### src/rtl/line_window_buffer.sv
// Raster line window buffer: chains LineCount line RAMs and emits one vertical pixel column per
// accepted pixel, one cycle later, with rows above the current frame's first row masked to zero.
module line_window_buffer #(
    parameter int unsigned ImageWidth = 640,
    parameter int unsigned DataWidth  = 1,
    parameter int unsigned LineCount  = 2,
    localparam int unsigned AddrWidth = $clog2(ImageWidth)
) (
    input  logic                                 clk_i,
    input  logic                                 rst_ni,
    input  logic                                 frame_start_i,
    input  logic                                 pixel_valid_i,
    input  logic [DataWidth-1:0]                 pixel_i,
    output logic                                 column_valid_o,
    output logic [(LineCount+1)*DataWidth-1:0]   column_o,
    output logic [AddrWidth-1:0]                 column_x_o,
    output logic                                 line_end_o,
    output logic                                 window_ready_o
);

    localparam int unsigned FillWidth = $clog2(LineCount + 1);
    localparam int unsigned ColWidth  = (LineCount + 1) * DataWidth;

    logic [AddrWidth-1:0] col_q, col_d, col_eff;
    logic [FillWidth-1:0] fill_q, fill_d, fill_eff;
    logic                 last_col;

    logic [DataWidth-1:0] line_mem [LineCount][ImageWidth];
    logic [DataWidth-1:0] line_rd  [LineCount];
    logic [DataWidth-1:0] line_wr  [LineCount];

    logic                 valid_q;
    logic [ColWidth-1:0]  column_q, column_d;
    logic [AddrWidth-1:0] x_q;
    logic                 line_end_q;
    logic                 ready_q, ready_d;

    always_comb begin
        // A frame start restarts the pixel at column 0 with no valid rows above it.
        col_eff  = frame_start_i ? '0 : col_q;
        fill_eff = frame_start_i ? '0 : fill_q;
        last_col = (col_eff == AddrWidth'(ImageWidth - 1));

        for (int k = 0; k < int'(LineCount); k++) begin
            line_rd[k] = line_mem[k][col_eff];
        end
        line_wr[0] = pixel_i;
        for (int k = 1; k < int'(LineCount); k++) begin
            line_wr[k] = line_rd[k-1];
        end

        column_d                = '0;
        column_d[DataWidth-1:0] = pixel_i;
        for (int k = 1; k <= int'(LineCount); k++) begin
            if (int'(fill_eff) >= k) begin
                column_d[k*DataWidth +: DataWidth] = line_rd[k-1];
            end
        end

        ready_d = (fill_eff == FillWidth'(LineCount));

        col_d  = col_q;
        fill_d = fill_q;
        if (pixel_valid_i) begin
            col_d  = last_col ? '0 : col_eff + 1'b1;
            fill_d = (last_col && (fill_eff != FillWidth'(LineCount))) ? fill_eff + 1'b1
                                                                        : fill_eff;
        end
    end

    always_ff @(posedge clk_i or negedge rst_ni) begin
        if (!rst_ni) begin
            col_q      <= '0;
            fill_q     <= '0;
            valid_q    <= 1'b0;
            column_q   <= '0;
            x_q        <= '0;
            line_end_q <= 1'b0;
            ready_q    <= 1'b0;
        end else begin
            col_q      <= col_d;
            fill_q     <= fill_d;
            valid_q    <= pixel_valid_i;
            line_end_q <= pixel_valid_i && last_col;
            if (pixel_valid_i) begin
                column_q <= column_d;
                x_q      <= col_eff;
                ready_q  <= ready_d;
            end
        end
    end

    // Line RAMs are never reset; stale contents are hidden by the fill-count mask.
    always_ff @(posedge clk_i) begin
        if (pixel_valid_i) begin
            for (int k = 0; k < int'(LineCount); k++) begin
                line_mem[k][col_eff] <= line_wr[k];
            end
        end
    end

    assign column_valid_o = valid_q;
    assign column_o       = column_q;
    assign column_x_o     = x_q;
    assign line_end_o     = line_end_q;
    assign window_ready_o = ready_q;

endmodule

### config.mk
export PLATFORM = ihp-sg13g2
export DESIGN_NAME = line_window_buffer
export DESIGN_NICKNAME = d
export VERILOG_FILES = /design/src/rtl/line_window_buffer.sv
export SDC_FILE = /design/constraint.sdc
export NUM_CORES = 2
export LEC_CHECK = 0
export BUFFER_PORTS_ARGS = -buffer_cell sg13g2_buf_2
export CORE_MARGIN = 30
export CORE_UTILIZATION = 55
export DETAILED_ROUTE_END_ITERATION = 8
export PLACE_DENSITY = 0.74
export SLEW_MARGIN = 20
export SYNTH_ARGS = -nofsm -noshare
export SYNTH_HDL_FRONTEND = slang
export SYNTH_SLANG_ARGS = --single-unit
### constraint.sdc
create_clock -name clk_i -period 2.9 [get_ports clk_i]
set_input_delay 0.145 -clock clk_i [delete_from_list [all_inputs] [get_ports clk_i]]
set_output_delay 0.145 -clock clk_i [all_outputs]
set_load 0.005 [all_outputs]
After elaboration in Yosys (flattened, before gate mapping) --
Memories as Yosys holds them, arrays and structs flattened. Index checks and enable logic that the tools add are counted. Widths: inputs -> output; s select.
Storage, ports and cells: memory bits (writable) 1280, memory bits (read-only) 0, bits of input ports 5, bits in latches 0, memories kept 1, word-level logic and storage cells 37, register bits 28, output and inout port bits 16
Memories:
- line_mem | depth 2, bits a word 640, read ports 2, clocked after memory_dff 0, write ports 2, line 28 | logic [DataWidth-1:0] line_mem [LineCount][ImageWidth];
Cells by class: shift-type cells 0, $mul 0, order comparisons 4, multiplexer cells 16, bitwise logic cells 1, reduce and logical (&&, ||, !) cells 3, equal/unequal tests 3, $add $sub $neg 2, divide/modulo/power cells 0
Operators by type and width (count):
- $mux 640 | 1
- $bmux 1 s10 | 2
- $mux 10 | 2
- $ge 11x11->1 const B | 1
- $lt 11x1->1 const B | 1
- $not 10->11 | 1
- $add 10x1->10 const B | 1
- $demux 1 s10 | 1
- $eq 10x10->1 const B | 1
- $mux 1 | 8
- $mux 2 | 2
- $logic_and 1x1->1 | 3
- $add 2x1->2 const B | 1
- $eq 2x2->1 const B | 1
- $ge 2x1->1 const B | 1
- $ge 2x2->1 const B | 1
- $ne 2x2->1 const B | 1

Logic depth before layout (Yosys ltp) --
depth in word-level cells 7, depth in mapped cells 18

Worst setup path after synthesis --
OpenSTA, ideal clock, no wires.
kind flip-flop to flip-flop, start register col_q[0], end memory line_mem[0][1001] (netlist bit), period minus slack after synthesis 1.925 ns, buffers on the path 9, setup slack 0.975 ns, setup time 0.122 ns, stages on the path, launching flop included 19, arrival time 1.803 ns, path through dfrbpq_1 > buf_8 > nor2b_1 > buf_4 > buf_8 > buf_8 > buf_8 > nand3_1 > nand4_1 > a22oi_1 > nand4_1 > a22oi_1 > nand4_1 > or4_1 > buf_4 > buf_16 > buf_16 > buf_8 > mux2_1
RTL lines:
- from (decl) | line 24 | logic [AddrWidth-1:0] col_q, col_d, col_eff;
- from (signal assigned) | line 81 | col_q <= col_d;
- to (decl) | line 28

==> results.py <==
metrics = {
    "routing": {
        "vias": 52900,
        "wire_per_inst_um": 38.8,
        "drt_pass1_iterations": 5,
        "postRouteAntennaNets": 0,
        "drc": 0,
        "viasPerCell": 6.75,
        "drt_iter0_drc": 4117,
        "routed_wl_um": 304000,
    },
    "pwr": {
        "switching_share": 0.182,
        "powerDensity_nw_per_um2": 324,
        "net-switching-power_mw": 8.49,
        "p_leak_nw": 5470,
        "p_clk_frac": 0.353,
        "combPwrFrac": 0.117,
        "seqPwrFrac": 0.530,
        "ir_drop_mv": 7.37,
        "p_int_mw": 38.3,
    },
    "worst_hold_path": {
        "hold_class": "input pin to flop",
    },
    "placed_design": {
        "dpl_worst_slack_ns": -0.491,
        "io_buffer_count": 20,
        "dp_hpwl_um": 229000,
        "placed_cells_incl_taps": 7594,
        "gp_congestion": 0.522,
    },
    "status": {
        "violations": "fanout limit, setup timing",
        "outcome": "finished, violations left",
    },
    "floorplan": {
        "die_y_um": 525,
        "design.core.area_um2": 214000,
        "io_pins": 21,
        "initial_utilization": 0.555,
        "die-width_um": 525,
        "tap_cells": 0,
        "die_area_um2": 275000,
        "num_rows": 122,
    },
    "sta": {
        "finalHoldViolCount": 0,
        "rsz0062_at_grt": "yes",
        "maxSlewHeadroom": 0.740,
        "drv_fanout": 1,
        "slew_violations": 0,
        "fin_crit_sh": 1.01,
        "holdWs_ns": 0.145,
        "finalSetupViolations": 20,
        "finalCriticalPeriod_ns": 2.93,
        "worst_pin_slew_ns": 0.653,
        "finalClockSkew_ns": 0.0166,
        "fmaxAchievable_mhz": 342,
        "fin_ws_ns": -0.0253,
    },
    "critical_path": {
        "start_kind": "flop",
        "cp_max_fo": 8,
        "end_kind": "flop",
        "cp.arrival_ns": 3.23,
        "required_ns": 3.21,
        "worstSetupPathType": "flop to flop",
    },
    "cells_and_area": {
        "n_antenna_cell": 0,
        "final_layout_size_suffix_gt1_frac": 0.0924,
        "final_core_util": 0.675,
        "nets": 7850,
        "final_cells": 7848,
        "area_growth_pct": 21.6,
    },
    "synth": {
        "netlist_area_um2": 119000,
        "ys_ff_latch": 1308,
        "synthFlopType": "dfrbpq_1",
        "yosysSeqAreaShare": 0.539,
        "synth.distinct_cells": 33,
        "yosysWarnings": 1,
        "syn_avg_cell_area_um2": 20.4,
        "synthCells": 5838,
    },
    "clock_tree": {
        "cts_inserted_buffers": 213,
        "clk_pin_slew_worst_paths_ns": 0.03,
        "cts.sinks": 1308,
        "cts_root_buf": "buf_16",
        "clk_latency_ns": 0.43,
        "ctsLongestPathBuffers": 4,
        "htreeDepth": 5,
        "cts_tree": "done",
    },
    "global_routing": {
        "grt.total_usage": 0.138,
        "grt_remaining_overflow": 0,
        "antenna_found_initial": 1,
        "grt_pass1_vias": 52500,
        "grt_max_degree": 17,
        "grt_pass1_wl_um": 432000,
    },
    "job": {
        "max_cap_violations": 0,
    },
}
[cell type report]
| type | instances | area [µm²] |
|---|---|---|
| clock inverters | 1 | 10.9 |
| clock buffers | 217 | 9840 |
| repair buffers | 1176 | 14400 |
| inverters | 10 | 59.9 |
| fillers | 9357 | 69600 |
| flip-flops and latches | 1308 | 64100 |
| tie cells | 1280 | 9290 |
| multi-input cells | 3856 | 46800 |
[cell usage after synthesis (5+ instances only)]
library cell  instances  area (µm²)
o21ai_1             278        2520
buf_4               140        2030
a21oi_1              66         599
nor2_2                5        54.4
nand2b_1             14         127
and2_1               31         281
nor2_1              184        1340
nor3_1               19         172
buf_16                7         318
a221oi_1              8         116
nand2_1             516        3740
nor2b_1               9        81.6
a22oi_1             254        2760
nand4_1             297        3230
nand3_1             834        7570
buf_8                87        2050
buf_1               192        1390
mux2_1             1295       23500
inv_1                10        54.4
dfrbpq_1           1308       64100
a21o_1               17         216
nor4_1               12         131
buf_2               237        2150
[cells by family (layout without fill, tap and decap cells)]
group	after synthesis	count (layout)	share of synthesized area
other	1	1280	0.0000611
buffers and inverters	673	1404	0.0673
AO/OA/AOI/OAI	623	623	0.0522
flip-flops	1308	1308	0.539
AND/OR/NAND/NOR	1935	1935	0.142
multiplexers	1298	1298	0.199
[cell usage in the layout (no fill, tap or decap), drive strengths merged, types with 31 or more instances in the layout]
master and count:
nand3 834, tiehi 1280, mux2 1295, a22oi 254
dfrbpq 1308, buf 1392, a21oi 66, and2 31
nor2 189, nand2 516, o21ai 278, nand4 297
[power by group through the flow]
stage | Combinational [mW] | Sequential (mW) | Clock [mW]
5_1_grt | 5.70 | 24.8 | 17.1
3_3_place_gp | 3.71 | 25.0 | 0
2_1_floorplan | 2.41 | 24.9 | 0
6_report | 5.48 | 24.8 | 16.5
4_1_cts | 3.81 | 24.8 | 16.4
3_5_place_dp | 3.76 | 25.0 | 0
[per-stage QoR]
step | TNS, ns | power (mW) | cell area, µm²
final | -0.161 | 46.7 | 144000
after global routing | -14.99 | 47.5 | 144000
after CTS | 0 | 45.0 | 141000
after detailed placement | -267.91 | 28.7 | 131000
after global placement | -123.04 | 28.7 | 131000
after floorplan | 0 | 27.3 | 128000
[sequential cells by signal (all words and copies together), names as in the netlist]
signal	cells
window_ready_o	1
line_mem	1280
column_x_o	10
line_end_o	1
column_o	3
col_q	10
column_valid_o	1
fill_q	2
[timing repair]
item,4_1_cts,5_1_grt
setup buffers,6,29
endpoints found under the setup margin,642,641
hold endpoints to repair,7,0
pin swaps,16,44
hold buffers,1,0
gates resized for setup,37,264
[worst max-delay path: stages, from the launching register on]
cell and delay [ns]:
dfrbpq_1 0.24, inv_1 0.12, nor2_1 0.11, and2_1 0.19, buf_2 0.20, buf_1 0.19, a22oi_1 0.14, nand4_1 0.32
buf_2 0.17, a22oi_1 0.15, a21oi_2 0.12, or4_1 0.30, buf_8 0.15, buf_16 0.11, buf_16 0.09, buf_2 0.09
mux2_1 0.12
[path summary, 6_finish.rpt]
check / startpoint / end / slack, ns / depth (start not counted)
setup / recovery: col_q[3] / line_mem[0][963] / -0.03 / 16
hold / removal: pixel_i / line_mem[0][581] / 0.15 / 3
setup reg to reg: col_q[3] / line_mem[0][963] / -0.03 / 16
hold reg to reg: line_mem[0][921] / line_mem[0][921] / 0.32 / 1
max in group asynchronous: rst_ni / col_q[9] / 1.80 / 5
min in group asynchronous: rst_ni / column_x_o[0] / 0.27 / 2
[routing by layer]
| metal | routed length (µm) | global-route usage |
|---|---|---|
| Metal2 | 140000 | 0.314 |
| Metal3 | 137000 | 0.228 |
| Metal4 | 25700 | 0.0160 |
| Metal5 | 1530 | 0.00144 |
Note: power is estimated with default switching activity, not from simulation.
